==> src/rtl/hazard_pkg.sv <==
// Shared types and constants for the pipeline hazard controller.
package hazard_pkg;

  typedef enum logic [1:0] {
    FWD_RF  = 2'b00,
    FWD_WB  = 2'b01,
    FWD_MEM = 2'b10
  } fwd_sel_e;

  typedef enum logic {
    IDLE     = 1'b0,
    MDU_WAIT = 1'b1
  } hz_state_e;

  localparam logic [1:0] RESULT_SRC_LOAD = 2'b01;

endpackage

==> src/rtl/forward_select.sv <==
// Operand bypass select for one Execute source register; Memory beats Writeback.
module forward_select
  import hazard_pkg::*;
(
  input  logic [4:0] rs_e,
  input  logic [4:0] rd_m,
  input  logic [4:0] rd_w,
  input  logic       reg_write_m,
  input  logic       reg_write_w,
  output fwd_sel_e   sel
);

  // NOTE: default assignment first so no path through this block infers a latch.
  always_comb begin
    sel = FWD_RF;
    if (rs_e != 5'd0 && reg_write_m && rs_e == rd_m)
      sel = FWD_MEM;
    else if (rs_e != 5'd0 && reg_write_w && rs_e == rd_w)
      sel = FWD_WB;
  end

endmodule

==> src/rtl/hazard_unit.sv <==
// Five-stage RV32 hazard controller: forwarding, load-use and branch handling,
// MDU start/done sequencing with watchdog, and a saturating stall-cycle counter.
module hazard_unit
  import hazard_pkg::*;
#(
  parameter int MDU_TIMEOUT = 64,
  parameter int CNT_W       = 32
) (
  input  logic             clk_i,
  input  logic             rst_i,
  input  logic [4:0]       rs1_d_i,
  input  logic [4:0]       rs2_d_i,
  input  logic [4:0]       rs1_e_i,
  input  logic [4:0]       rs2_e_i,
  input  logic [4:0]       rd_e_i,
  input  logic [4:0]       rd_m_i,
  input  logic [4:0]       rd_w_i,
  input  logic             reg_write_m_i,
  input  logic             reg_write_w_i,
  input  logic [1:0]       result_src_e_i,
  input  logic             pc_src_e_i,
  input  logic             mdu_op_e_i,
  input  logic             mdu_done_i,
  output logic [1:0]       forward_a_e_o,
  output logic [1:0]       forward_b_e_o,
  output logic             stall_f_o,
  output logic             stall_d_o,
  output logic             stall_e_o,
  output logic             flush_d_o,
  output logic             flush_e_o,
  output logic             flush_m_o,
  output logic             mdu_go_o,
  output logic             mdu_busy_o,
  output logic             mdu_timeout_o,
  output logic [CNT_W-1:0] stall_cycles_o
);

  localparam int WD_W = $clog2(MDU_TIMEOUT + 1);

  hz_state_e       state;
  logic [WD_W-1:0] wd_cnt;
  logic            lw_stall;
  logic            mdu_stall;
  logic            wd_expire;
  fwd_sel_e        fwd_a;
  fwd_sel_e        fwd_b;

  forward_select u_fwd_a (
    .rs_e        (rs1_e_i),
    .rd_m        (rd_m_i),
    .rd_w        (rd_w_i),
    .reg_write_m (reg_write_m_i),
    .reg_write_w (reg_write_w_i),
    .sel         (fwd_a)
  );

  forward_select u_fwd_b (
    .rs_e        (rs2_e_i),
    .rd_m        (rd_m_i),
    .rd_w        (rd_w_i),
    .reg_write_m (reg_write_m_i),
    .reg_write_w (reg_write_w_i),
    .sel         (fwd_b)
  );

  assign forward_a_e_o = fwd_a;
  assign forward_b_e_o = fwd_b;

  assign lw_stall = (result_src_e_i == RESULT_SRC_LOAD) && (rd_e_i != 5'd0) &&
                    ((rs1_d_i == rd_e_i) || (rs2_d_i == rd_e_i));

  // The last permitted wait cycle releases the pipeline, mirroring a done pulse.
  assign wd_expire = (state == MDU_WAIT) && !mdu_done_i &&
                     (wd_cnt == WD_W'(MDU_TIMEOUT - 1));

  // Start is suppressed under reset so a held MDU op cannot pulse go during reset.
  always_comb begin
    mdu_stall = 1'b0;
    mdu_go_o  = 1'b0;
    unique case (state)
      IDLE: begin
        if (mdu_op_e_i && !rst_i) begin
          mdu_go_o  = 1'b1;
          mdu_stall = 1'b1;
        end
      end
      MDU_WAIT: mdu_stall = !mdu_done_i && !wd_expire;
      default: ;
    endcase
  end

  assign stall_f_o  = lw_stall | mdu_stall;
  assign stall_d_o  = lw_stall | mdu_stall;
  assign stall_e_o  = mdu_stall;
  assign flush_d_o  = pc_src_e_i & ~mdu_stall;
  assign flush_e_o  = (lw_stall | pc_src_e_i) & ~mdu_stall;
  assign flush_m_o  = mdu_stall;
  assign mdu_busy_o = (state == MDU_WAIT);

  // NOTE: sequential state uses non-blocking assignments so every register samples pre-edge values.
  always_ff @(posedge clk_i or posedge rst_i) begin
    if (rst_i) begin
      state          <= IDLE;
      wd_cnt         <= '0;
      mdu_timeout_o  <= 1'b0;
      stall_cycles_o <= '0;
    end else begin
      if (stall_f_o && stall_cycles_o != '1)
        stall_cycles_o <= stall_cycles_o + CNT_W'(1);

      unique case (state)
        IDLE: begin
          if (mdu_op_e_i) begin
            state  <= MDU_WAIT;
            wd_cnt <= '0;
          end
        end
        MDU_WAIT: begin
          if (mdu_done_i) begin
            state  <= IDLE;
            wd_cnt <= '0;
          end else if (wd_expire) begin
            state         <= IDLE;
            wd_cnt        <= '0;
            mdu_timeout_o <= 1'b1;
          end else begin
            wd_cnt <= wd_cnt + WD_W'(1);
          end
        end
        default: state <= IDLE;
      endcase
    end
  end

endmodule

==> config.mk <==
export PLATFORM = ihp-sg13g2
export DESIGN_NAME = hazard_unit
export DESIGN_NICKNAME = d
export VERILOG_FILES = /design/src/rtl/hazard_pkg.sv /design/src/rtl/forward_select.sv /design/src/rtl/hazard_unit.sv
export SDC_FILE = /design/constraint.sdc
export NUM_CORES = 1
export LEC_CHECK = 0
export BUFFER_PORTS_ARGS = -buffer_cell sg13g2_buf_2
export CAP_MARGIN = 20
export CORE_UTILIZATION = 52
export DETAILED_ROUTE_END_ITERATION = 8
export GPL_TIMING_DRIVEN = 0
export PLACE_DENSITY = 0.93
export SLEW_MARGIN = 20
export SYNTH_ARGS = -nofsm -noshare
export SYNTH_HDL_FRONTEND = slang
export SYNTH_SLANG_ARGS = --single-unit
export TNS_END_PERCENT = 10
==> constraint.sdc <==
create_clock -name clk_i -period 2.15 [get_ports clk_i]
set_input_delay 0.215 -clock clk_i [delete_from_list [all_inputs] [get_ports clk_i]]
set_output_delay 0.215 -clock clk_i [all_outputs]
set_load 0.01 [all_outputs]
==> results of run 1 <==
[worst max-delay path, stage by stage]
cell	delay, ps
buf_2	60
inv_1	30
buf_1	120
buf_1	230
buf_1	250
nand2b_1	160
and2_2	140
a221oi_1	160
buf_2	140
buf_8	80
buf_1	160
nand3_1	140
xnor2_1	120
[power groups by stage]
stage / Sequential, W / Combinational [W] / Clock (W)
final: 0.00114 / 0.000248 / 0.000339
after global routing: 0.00114 / 0.000272 / 0.000380
after CTS: 0.00114 / 0.000247 / 0.000348
after detailed placement: 0.00115 / 0.000246 / 0
after global placement: 0.00115 / 0.000231 / 0
after floorplan: 0.00115 / 0.000120 / 0
[cell type report]
| cell class | instances | area share [%] |
|---|---|---|
| clock inverter | 7 | 0.7145 |
| clock buffer | 9 | 2.450 |
| buffer | 7 | 1.905 |
| sequential | 41 | 37.67 |
| timing repair buffer | 101 | 16.77 |
| inverter | 9 | 0.9187 |
| multi-input combinational | 187 | 39.57 |
[metrics by stage]
stage          total power, W  instances  hold WS, ps  instance area [um^2]  setup slack, ps
2_1_floorplan        0.001272        244        253.8                  4269            208.6
6_report             0.001725        361        178.7                  5333            273.2
4_1_cts              0.001732        358        169.5                  5309            31.18
5_1_grt              0.001795        361        168.3                  5333            144.2
3_3_place_gp         0.001379        332        264.4                  5068           -332.0
3_5_place_dp         0.001397        342        269.0                  5140           -203.2
[per-layer routing]
metal	GRT usage, %	share of wire [%]
Metal3	13.02	45
Metal2	22.09	52
Metal5	0	0
Metal4	0	2.9
[path summary, 6_finish.rpt]
| check | to | slack [ps] |
|---|---|---|
| worst max-delay path | stall_cycles_o[2] | 270 |
| max in group asynchronous | stall_cycles_o[10] | 1280 |
| min in group asynchronous | wd_cnt[3] | 310 |
| worst max register to register | stall_cycles_o[2] | 390 |
| worst min-delay path | mdu_busy_o | 180 |
| worst min register to register | wd_cnt[6] | 280 |
[what timing repair did]
action	4_1_cts	5_1_grt
endpoints found under the setup margin	0	7
hold buffers	0	0
setup buffers	0	3
[cells in the final DEF (no fill, tap or decap), types with 2 or more instances in the layout]
cell type and instances:
dfrbpq_1 41, nor2_1 10, o21ai_1 14, and4_2 2
and4_1 2, buf_2 90, a21oi_1 5, xor2_1 15
and2_1 10, nand2b_1 3, xnor2_1 44, buf_8 3
nor4_1 7, nor2b_1 6, nand2_1 12, buf_1 15
buf_4 9, a22oi_1 2, inv_1 16, nand4_1 23
nor3_1 3, and3_1 3, nand3_1 17
[cell families after synthesis]
group	after synthesis	synth area share, %
XOR/XNOR	59	20.06
buffers and inverters	16	3.527
multiplexers	1	0.4250
flip-flops	41	47.05
AND/OR/NAND/NOR	104	23.76
AO/OA/AOI/OAI	23	5.183
[flip-flops by register name (all words and copies together) (netlist names)]
register / flops
wd_cnt: 7
stall_cycles_o: 32
mdu_timeout_o: 1
mdu_busy_o: 1
==> metrics.md, run 1 <==
| Metric | Value |
|---|---|
| Metal2 Wirelength | 4906 um |
| Max FO, Critical Path | 8 |
| Detailed Route Iter0 Violations | 145 |
| Syn nets | 288 |
| Core ar. | 0.007845 mm^2 |
| Leading cell type by number of instances after synthesis | xnor2_1 |
| Detailed-placement wirelength estimate | 7603 um |
| Die width | 125.6 um |
| Largest area contributor in the netlist | dfrbpq_1 |
| Residual DRC | 0 |
| Clock tree from TritonCTS | done |
| Peak supply drop | 5.111 mV |
| Largest net degree at the start of global routing | 9 |
| Diode insertion count for antenna repair | 0 |
| Core Rows | 23 |
| Fmax | 532.8 MHz |
| Boundary Pins | 89 |
| Metal4 wire length | 270 um |
| Sequential area share after synthesis | 47.05% |
| Number of buffers created by CTS | 9 |
| Overall global routing resource usage | 8.499% |
| Proportion of layout cells with a drive suffix above 1 | 29.92% |
| Sequential share of power | 65.9% |
| Final GP Congestion | 0.6174 |
| Worst Path Arrival | 1980 ps |
| Comb pwr share | 14.4% |
| Count of pins over their slew limit | 0 |
| Synth-to-Final Area Change | 24.90% |
| Unrepaired setup endpoints after global routing | no |
| Share of the synthesized area in the top cell type | 47.05% |
| Total detailed-routing wirelength | 9372 um |
| Worst clock skew | 5.091 ps |
| Synth top cells by count | xnor2_1, dfrbpq_1, nand4_1 |
| Via count | 2137 |
| Starting utilization of the core area | 54.42% |
| Status | complete, no violations |
| Cell leakage power | 193.1 nW |
| Pins over their fanout limit | 0 |
| Internal power contribution | 0.001387 W |
| Resized Gates After CTS | 0 |
| Number of tapcells | 0 |
| Sinks on Clock Net | 41 |
| DRT antenna net count | 0 |
| Top FF cell, synth | dfrbpq_1 |
| Post-layout utilization of the core | 67.97% |
| CP endpoint kind | flip-flop |
| Number of warnings reported in the yosys synthesis log | 1 |
| P per Cell Area | 323.5 mW/mm^2 |
| Top cells by area in the synthesized netlist | dfrbpq_1, xnor2_1, nand4_1 |
| Crit Path Category | primary input to flip-flop |
| Hold Startpoint | mdu_op_e_i |
| Synthesized area divided by synthesized cell count | 17.50 um^2 |
| Syn Std Cell Area | 0.004269 mm^2 |
| Clock latency at the later pin of the worst-skew pair | 230 ps |
| Setup violation total in the final timing report | 0 |
| Rel. slew slack | 87.33% |
| Clock network fraction of total power | 19.7% |
| Switching part of the total power | 19.61% |
| Worst Setup Start Kind | primary input |
| GRT Residual Overflow | 0 |
| Antenna violations before repair | 0 |
| MaxCap Viol Count | 0 |
| FF+latch count, synth | 41 |
| Overall die area | 0.01578 mm^2 |
| CTS H-tree lvls | 3 |
| Count of cells along the worst hold path | 3 |
| Maximum root-to-sink buffer count | 2 |
| Root Buffer | buf_4 |
| First-pass GRT wire length | 14700 um |
| Routed wire length per instance | 25.96 um |
| Clock-pin transition on the worst setup and hold timing paths | 40 ps |
| CP startpoint | rst_i |
| Port Buffers | 88 |
| Depth of the worst register-to-register path | 10 |
| Summed negative setup slack over all endpoints | 0 ps |
| Vias per cell | 5.920 |
| Cell count after synthesis | 244 |
| Post-layout nets | 400 |
| Layout fillers | 375 |
| Transition at the pin with the smallest max-transition slack | 317.6 ps |
| Required time at the worst-slack endpoint | 2260 ps |
| Via count of the first global-routing pass | 2212 |
| Min cycle time layout | 1877 ps |
| Vertical die dimension | 125.6 um |
| Total area of multi-input combinational cells | 0.002110 mm^2 |
| Number of distinct standard cells referenced by the synthesized netlist | 31 |
| Number of hold violations in the final report | 0 |
| Pre-Repair DR Iteration Count | 4 |
| HP Class | primary input to flip-flop |
| Share of the clock period used by the worst path | 87.29% |
| Routed length on Metal3 | 4195 um |
| Startpoint of the most critical register-to-register path | stall_cycles_o[1] |
| Combined flip-flop and latch cell area | 0.002009 mm^2 |
| Net Switching | 0.0003382 W |
No activity file was read; power rests on OpenSTA's default activity.
==> inputs of run 2 (changes only) <==
--- a/config.mk
+++ b/config.mk
@@ -5,12 +5,14 @@
 export SDC_FILE = /design/constraint.sdc
 export NUM_CORES = 1
 export LEC_CHECK = 0
+export ABC_CLOCK_PERIOD_IN_PS = 2150
 export BUFFER_PORTS_ARGS = -buffer_cell sg13g2_buf_2
 export CAP_MARGIN = 20
-export CORE_UTILIZATION = 52
+export CORE_UTILIZATION = 53
+export CTS_BUF_LIST = sg13g2_buf_8
 export DETAILED_ROUTE_END_ITERATION = 8
 export GPL_TIMING_DRIVEN = 0
-export PLACE_DENSITY = 0.93
+export PLACE_DENSITY = 0.95
 export SLEW_MARGIN = 20
 export SYNTH_ARGS = -nofsm -noshare
 export SYNTH_HDL_FRONTEND = slang
==> run 2 against run 1 <==
  * Global-route usage grew 0.15 points
  * Sequential share of layout area shrank 0.49 points
  * Sequential power is essentially flat
  * Critical path type unchanged
  * Largest power group unchanged
==> metrics.md, run 2 (same netlist as run 1, synthesis figures left out) <==
| Metric | Value |
|---|---|
| Net Switching | 0.0003694 W (was 0.0003382 W) |
| Detailed Route Iter0 Violations | 146 (was 145) |
| Hold Path End | mdu_busy_o (unchanged) |
| Via count of the first global-routing pass | 2265 (was 2212) |
| Number of buffer and inverter stages on the critical path | 8 (unchanged) |
| Clock-pin transition on the worst setup and hold timing paths | 30 ps (was 40 ps) |
| Number of hold violations in the final report | 0 (unchanged) |
| Number of buffers created by CTS | 9 (unchanged) |
| Cell type of the slowest stage on the worst timing path | buf_2 (was buf_1) |
| Clock tree from TritonCTS | done (unchanged) |
| Port Buffers | 88 (unchanged) |
| Clock network fraction of total power | 27.3% (was 19.7%) |
| Area after DPL | 0.005133 mm^2 (was 0.005140 mm^2) |
| Final design area excluding fillers | 0.005403 mm^2 (was 0.005333 mm^2) |
| Peak supply drop | 2.742 mV (was 5.111 mV) |
| Depth of the worst register-to-register path | 10 (unchanged) |
| Comb pwr share | 13.1% (was 14.4%) |
| Startpoint of the most critical register-to-register path | stall_cycles_o[0] (was stall_cycles_o[1]) |
| DRT antenna net count | 0 (unchanged) |
| Synth-to-Final Area Change | 26.56% (was 24.90%) |
| Share of the clock period used by the worst path | 89.47% (was 87.29%) |
| Status | complete, no violations (unchanged) |
| Required time at the worst-slack endpoint | 2190 ps (was 2260 ps) |
| HP Class | primary input to flip-flop (unchanged) |
| First-pass GRT wire length | 14820 um (was 14700 um) |
| Count of pins over their slew limit | 0 (unchanged) |
| Maximum root-to-sink buffer count | 2 (unchanged) |
| Max FO, Critical Path | 8 (unchanged) |
| Sequential share of power | 59.6% (was 65.9%) |
| Rel. slew slack | 88.15% (was 87.33%) |
| Fmax | 519.9 MHz (was 532.8 MHz) |
| Final Instance Count excl. Fillers | 359 (was 361) |
| CTS H-tree lvls | 3 (unchanged) |
| Vias per cell | 5.967 (was 5.920) |
| Hold Startpoint | mdu_op_e_i (unchanged) |
| Total placed cells including tap cells | 341 (was 342) |
| Count of cells along the worst hold path | 3 (unchanged) |
| Diode insertion count for antenna repair | 0 (unchanged) |
| Post-layout utilization of the core | 69.61% (was 67.97%) |
| Worst Path Arrival | 1970 ps (was 1980 ps) |
| Routed wire length per instance | 26.68 um (was 25.96 um) |
| Boundary Pins | 89 (unchanged) |
| Via count | 2142 (was 2137) |
| Root Buffer | buf_8 (was buf_4) |
| Setup violation total in the final timing report | 0 (unchanged) |
| Most common library cell in the layout ignoring fill and taps | buf_2 (unchanged) |
| Antenna violations before repair | 0 (unchanged) |
| Residual DRC | 0 (unchanged) |
| Max reg flops | 32 (unchanged) |
| Total detailed-routing wirelength | 9579 um (was 9372 um) |
| Detailed-placement wirelength estimate | 7722 um (was 7603 um) |
| Most repeated library cell on the critical path | buf_2 (was buf_1) |
| Transition at the pin with the smallest max-transition slack | 297.1 ps (was 317.6 ps) |
| Largest net degree at the start of global routing | 9 (unchanged) |
| Setup WS post-layout | 226.4 ps (was 273.2 ps) |
| P per Cell Area | 354.1 mW/mm^2 (was 323.5 mW/mm^2) |
| Sinks on Clock Net | 41 (unchanged) |
| Overall die area | 0.01556 mm^2 (was 0.01578 mm^2) |
| Core ar. | 0.007762 mm^2 (was 0.007845 mm^2) |
| Switching part of the total power | 19.31% (was 19.61%) |
| Proportion of layout cells with a drive suffix above 1 | 30.64% (was 29.92%) |
| GRT Residual Overflow | 0 (unchanged) |
| Starting utilization of the core area | 55.00% (was 54.42%) |
| Die width | 124.8 um (was 125.6 um) |
| Setup slack of the worst register-to-register path | 410 ps (was 390 ps) |
| Vertical die dimension | 124.8 um (was 125.6 um) |
| Max stage delay on crit path | 210 ps (was 250 ps) |
| Pre-CTS setup slack | -421.5 ps (was -203.2 ps) |
| Endpoint of the lowest-slack register-to-register path | stall_cycles_o[6] (was stall_cycles_o[2]) |
| Overall global routing resource usage | 8.647% (was 8.499%) |
| Core Rows | 23 (unchanged) |
| Worst clock skew | 3.893 ps (was 5.091 ps) |
| Largest registers in the final layout | stall_cycles_o: 32 flops, wd_cnt: 7 flops (unchanged) |
| Post-layout nets | 398 (was 400) |
| Worst Setup Start Kind | primary input (unchanged) |
| Pins over their fanout limit | 0 (unchanged) |
| CP endpoint kind | flip-flop (unchanged) |
| Most used cells in the layout excluding fill and tap cells | buf_2, xnor2_1, dfrbpq_1 (unchanged) |
| Cell chain of the critical path | buf_2, inv_1, buf_1, buf_2, buf_2, nand2b_1, and2_2, a221oi_1, buf_2, buf_8, buf_1, nand3_1, xnor2_1 (was buf_2, inv_1, buf_1, buf_1, buf_1, nand2b_1, and2_2, a221oi_1, buf_2, buf_8, buf_1, nand3_1, xnor2_1) |
| Crit Path Category | primary input to flip-flop (unchanged) |
| Unrepaired setup endpoints after global routing | no (unchanged) |
| Final GP Congestion | 0.6019 (was 0.6174) |
| Clock latency at the later pin of the worst-skew pair | 170 ps (was 230 ps) |
| Internal power contribution | 0.001544 W (was 0.001387 W) |
| Min cycle time layout | 1924 ps (was 1877 ps) |
| Pre-Repair DR Iteration Count | 4 (unchanged) |
| Largest delay contributor family on the critical path | buffers and inverters (unchanged) |
| Number of tapcells | 0 (unchanged) |
| Most flops, register | stall_cycles_o (unchanged) |
| Cell leakage power | 188.3 nW (was 193.1 nW) |
| MaxCap Viol Count | 0 (unchanged) |
[run 2: metal layers]
layer	track usage [%]	up-vias	routed length [um]
Metal3	13.32	47	4333
Metal1	-	1112	-
Metal2	22.33	983	5047
Metal5	0	-	0
Metal4	0.09202	0	198
[run 2: through the flow]
step	setup TNS (ps)	power, W	hold WS [ps]
after floorplan	0	0.001272	253.8
after global placement	-5459	0.001379	264.5
after detailed placement	-4058	0.001397	274.4
after CTS	0	0.001917	239.6
after global routing	0	0.001973	256.1
final	0	0.001913	249.2
[run 2: timing repair]
| action | CTS | global route |
|---|---|---|
| endpoints found under the setup margin | 10 | 15 |
| hold buffers | 0 | 0 |
| pin swaps | 1 | 0 |
| setup buffers | 2 | 0 |
| gates resized for setup | 0 | 2 |
[run 2: cell type report]
class / instances / area, um^2
fillers: 347 / 2359
multi-input cells: 187 / 2110
flip-flops and latches: 41 / 2009
repair buffers: 99 / 883.6
clock buffers: 9 / 212.3
plain buffers: 7 / 101.6
inverters: 9 / 48.99
clock inverters: 7 / 38.10
[run 2: worst max path at each step]
stage | slack, ps | from | end | cells past startpoint
2_1_floorplan | 210 | rst_i | stall_cycles_o[2] | 7
3_3_place_gp | -380 | rst_i | stall_cycles_o[10] | 8
3_5_place_dp | -420 | rst_i | stall_cycles_o[6] | 12
4_1_cts | 30 | rst_i | stall_cycles_o[6] | 13
5_1_grt | 40 | rst_i | stall_cycles_o[6] | 13
6_report | 230 | rst_i | stall_cycles_o[6] | 13
[run 2: power by group through the flow]
stage	Sequential [W]	Combinational (W)	Clock, W
final	0.00114	0.000251	0.000522
after global routing	0.00115	0.000271	0.000557
after CTS	0.00114	0.000251	0.000526
after detailed placement	0.00115	0.000247	0
after global placement	0.00115	0.000231	0
after floorplan	0.00115	0.000120	0
[run 2: worst register-to-register path, stage by stage (launching register included)]
cell      delay (ps)
dfrbpq_1         240
and4_1           200
buf_8            100
nand4_1          220
nor2_2           210
a221oi_1         120
buf_2            130
buf_8             80
buf_1            130
nand3_1           90
xnor2_1          100
==> inputs of run 3 (changes only) <==
--- a/config.mk
+++ b/config.mk
@@ -16,5 +16,6 @@
 export SLEW_MARGIN = 20
 export SYNTH_ARGS = -nofsm -noshare
 export SYNTH_HDL_FRONTEND = slang
+export SYNTH_HIERARCHICAL = 1
 export SYNTH_SLANG_ARGS = --single-unit
 export TNS_END_PERCENT = 10
==> run 3 against run 2 <==
  * Critical path depth decreased by 2
  * Wire length down 11%
  * Clock skew shrank 1.8 ps
  * Non-clock buffer count fell by 3
  * Via count fell by 8.2%
  * Combinational power decreased by 2%
  * Critical path type is now flip-flop to flip-flop
==> metrics.md, run 3 <==
| Metric | Value |
|---|---|
| Status | complete, no violations (unchanged) |
| GRT Residual Overflow | 0 (unchanged) |
| Sequential area share after synthesis | 47.49% (was 47.05%) |
| FF+latch count, synth | 41 (unchanged) |
| Core Rows | 23 (unchanged) |
| Complex-gate fraction of the synthesized area | 4.847% (was 5.183%) |
| Max stage delay on crit path | 240 ps (was 210 ps) |
| Clock tree from TritonCTS | done (unchanged) |
| Vias per cell | 5.617 (was 5.967) |
| Via count of the first global-routing pass | 2041 (was 2265) |
| Root Buffer | buf_8 (unchanged) |
| Post-layout nets | 389 (was 398) |
| Routed length on Metal3 | 3509 um (was 4333 um) |
| DRT antenna net count | 0 (unchanged) |
| Share of the synthesized area in the top cell type | 47.49% (was 47.05%) |
| Fmax | 567.9 MHz (was 519.9 MHz) |
| Core ar. | 0.007720 mm^2 (was 0.007762 mm^2) |
| Portion of netlist area occupied by mux cells | 0.4290% (was 0.4250%) |
| Summed negative setup slack over all endpoints | 0 ps (unchanged) |
| Worst Setup Start Kind | flip-flop (was primary input) |
| Leading cell type by number of instances after synthesis | dfrbpq_1 (was xnor2_1) |
| Layout fillers | 357 (was 347) |
| Setup violation total in the final timing report | 0 (unchanged) |
| Detailed-placement wirelength estimate | 7086 um (was 7722 um) |
| Syn nets | 281 (was 288) |
| Diode insertion count for antenna repair | 0 (unchanged) |
| HP Class | primary input to flip-flop (unchanged) |
| Setup WS post-layout | 389.0 ps (was 226.4 ps) |
| Most used cells in the layout excluding fill and tap cells | buf_2, dfrbpq_1, xnor2_1 (was buf_2, xnor2_1, dfrbpq_1) |
| Synth top cells by count | dfrbpq_1, xnor2_1, xor2_1 (was xnor2_1, dfrbpq_1, nand4_1) |
| Largest delay contributor family on the critical path | simple AND/OR/NAND/NOR gates (was buffers and inverters) |
| First-pass GRT wire length | 13200 um (was 14820 um) |
| Worst clock skew | 2.117 ps (was 3.893 ps) |
| Pre-Repair DR Iteration Count | 4 (unchanged) |
| Cell count after synthesis | 237 (was 244) |
| Unrepaired setup endpoints after global routing | no (unchanged) |
| Cell type of the slowest stage on the worst timing path | dfrbpq_1 (was buf_2) |
| CP endpoint kind | flip-flop (unchanged) |
| Cell chain of the critical path | nand4_1, o21ai_1, nor2b_1, o21ai_1, buf_4, buf_1, and2_1, buf_1, buf_1, nand4_1, xnor2_1 (was buf_2, inv_1, buf_1, buf_2, buf_2, nand2b_1, and2_2, a221oi_1, buf_2, buf_8, buf_1, nand3_1, xnor2_1) |
| Crit Path Category | flip-flop to flip-flop (was primary input to flip-flop) |
| Number of warnings reported in the yosys synthesis log | 5 (was 1) |
| Top cells by area in the synthesized netlist | dfrbpq_1, xnor2_1, xor2_1 (was dfrbpq_1, xnor2_1, nand4_1) |
| Required time at the worst-slack endpoint | 2190 ps (about the same) |
| Resized Gates After CTS | 0 (unchanged) |
| Total detailed-routing wirelength | 8534 um (was 9579 um) |
| Pins over their fanout limit | 0 (unchanged) |
| Synth-to-Final Area Change | 26.34% (was 26.56%) |
| Largest net degree at the start of global routing | 9 (unchanged) |
| Number of buffer and inverter stages on the critical path | 4 (was 8) |
| Port Buffers | 88 (unchanged) |
| Via count | 1966 (was 2142) |
| Clock latency at the later pin of the worst-skew pair | 170 ps (about the same) |
| Most common library cell in the layout ignoring fill and taps | buf_2 (unchanged) |
| Largest area contributor in the netlist | dfrbpq_1 (unchanged) |
| Top FF cell, synth | dfrbpq_1 (unchanged) |
| Max reg flops | 32 (unchanged) |
| Rel. slew slack | 88.11% (was 88.15%) |
| MaxCap Viol Count | 0 (unchanged) |
| P per Cell Area | 360.7 mW/mm^2 (was 354.1 mW/mm^2) |
| CTS H-tree lvls | 3 (unchanged) |
| Setup Fix Bufs, Post-CTS | 0 (was 2) |
| Largest family of logic cells by synthesized area | simple AND/OR/NAND/NOR gates (unchanged) |
| Hold-fix buffer count after cts | 0 (unchanged) |
| Min cycle time layout | 1761 ps (was 1924 ps) |
| Clock-pin transition on the worst setup and hold timing paths | 30 ps (about the same) |
| Die width | 124.3 um (was 124.8 um) |
| Synthesized area divided by synthesized cell count | 17.85 um^2 (was 17.50 um^2) |
| Largest registers in the final layout | stall_cycles_o: 32 flops, wd_cnt: 7 flops (unchanged) |
| Metal4 wire length | 191 um (was 198 um) |
| Maximum root-to-sink buffer count | 2 (unchanged) |
| Worst Path Arrival | 1800 ps (was 1970 ps) |
| Final GP Congestion | 0.5998 (was 0.6019) |
| Transition at the pin with the smallest max-transition slack | 298.1 ps (was 297.1 ps) |
| Number of tapcells | 0 (unchanged) |
| Most repeated library cell on the critical path | buf_1 (was buf_2) |
| Total area of multi-input combinational cells | 0.002114 mm^2 (was 0.002110 mm^2) |
| Proportion of layout cells with a drive suffix above 1 | 31.43% (was 30.64%) |
| Starting utilization of the core area | 54.78% (was 55.00%) |
| Routed wire length per instance | 24.38 um (was 26.68 um) |
| Number of buffers created by CTS | 9 (unchanged) |
| XOR/XNOR Fraction of Synth Area | 20.25% (was 20.06%) |
| Peak supply drop | 2.844 mV (was 2.742 mV) |
| Overall die area | 0.01546 mm^2 (was 0.01556 mm^2) |
| Antenna violations before repair | 0 (unchanged) |
| Boundary Pins | 89 (unchanged) |
| Overall global routing resource usage | 7.637% (was 8.647%) |
| Combined flip-flop and latch cell area | 0.002009 mm^2 (unchanged) |
| Share of the clock period used by the worst path | 81.91% (was 89.47%) |
| Count of pins over their slew limit | 0 (unchanged) |
| Detailed Route Iter0 Violations | 113 (was 146) |
| Number of distinct standard cells referenced by the synthesized netlist | 28 (was 31) |
| Basic-gate share of the synthesized area counting and, or, nand and nor cells | 24.45% (was 23.76%) |
| Cell leakage power | 185.5 nW (was 188.3 nW) |
| Number of hold violations in the final report | 0 (unchanged) |
| Residual DRC | 0 (unchanged) |
| Vertical die dimension | 124.3 um (was 124.8 um) |
| Pre-CTS setup slack | 300.3 ps (was -421.5 ps) |
| Metal2 Wirelength | 4833 um (was 5047 um) |
| Most flops, register | stall_cycles_o (unchanged) |
| Sinks on Clock Net | 41 (unchanged) |
| Max FO, Critical Path | 8 (unchanged) |
| Syn Std Cell Area | 0.004229 mm^2 (was 0.004269 mm^2) |
## run 3: cell types whose count changed after synthesis, sizes merged, moves of 3 or more
cell,before,now
nand4,23,16
nand2,12,18
and4,4,8
and2,11,6
xnor2,44,40
nand3,17,14
xor2,15,19
## run 3: worst min-delay path, cell delays in order
cell and delay (ps):
buf_2 60, nand2b_1 50, nand2_1 50
## run 3: metrics by stage
stage	hold slack (ps)	total power (W)	util, %	instances	instance area (um^2)
final	241.7	0.001928	69.21	350	5343
after global routing	247.2	0.001995	69.21	350	5343
after CTS	235.1	0.001937	69.21	350	5343
after detailed placement	274.3	0.001423	65.97	334	5093
after global placement	273.4	0.001405	65.12	325	5028
after floorplan	258.9	0.001290	-	237	4229
## run 3: cell families after synthesis
kind of cell / Yosys count
AND/OR/NAND/NOR: 99
XOR/XNOR: 59
flip-flops: 41
AO/OA/AOI/OAI: 22
buffers and inverters: 15
multiplexers: 1
## run 3: per-layer routing
metal | track usage [%] | vias up | part of all wire, %
Metal1 | - | 1078 | -
Metal2 | 21.04 | 852 | 57
Metal3 | 10.75 | 36 | 41
Metal4 | 0.1220 | 0 | 2.2
Metal5 | 0 | - | 0
## run 3: path summary, 6_finish.rpt
kind | slack [ps] | to | startpoint | cells past startpoint
min | 240 | mdu_busy_o | mdu_op_e_i | 3
min reg2reg | 280 | mdu_timeout_o | mdu_timeout_o | 2
max reg2reg | 390 | stall_cycles_o[22] | wd_cnt[0] | 11
max in group asynchronous | 1360 | wd_cnt[3] | rst_i | 4
max | 390 | stall_cycles_o[22] | wd_cnt[0] | 11
min in group asynchronous | 500 | wd_cnt[0] | rst_i | 3
## run 3: power by group
group	switching, W	internal (W)	total, W
registers	0.0000542	0.00111	0.00117
logic	0.000122	0.000124	0.000246
clock network	0.000198	0.000317	0.000515
## run 3: layout make-up
| cell class | instances | share of cell area (%) |
|---|---|---|
| Sequential cell | 41 | 37.59 |
| Inverter | 9 | 0.9168 |
| Timing Repair Buffer | 97 | 16.16 |
| Clock inverter | 7 | 0.7131 |
| Clock buffer | 9 | 3.973 |
| Buffer | 6 | 1.087 |
| Multi-Input combinational cell | 181 | 39.56 |
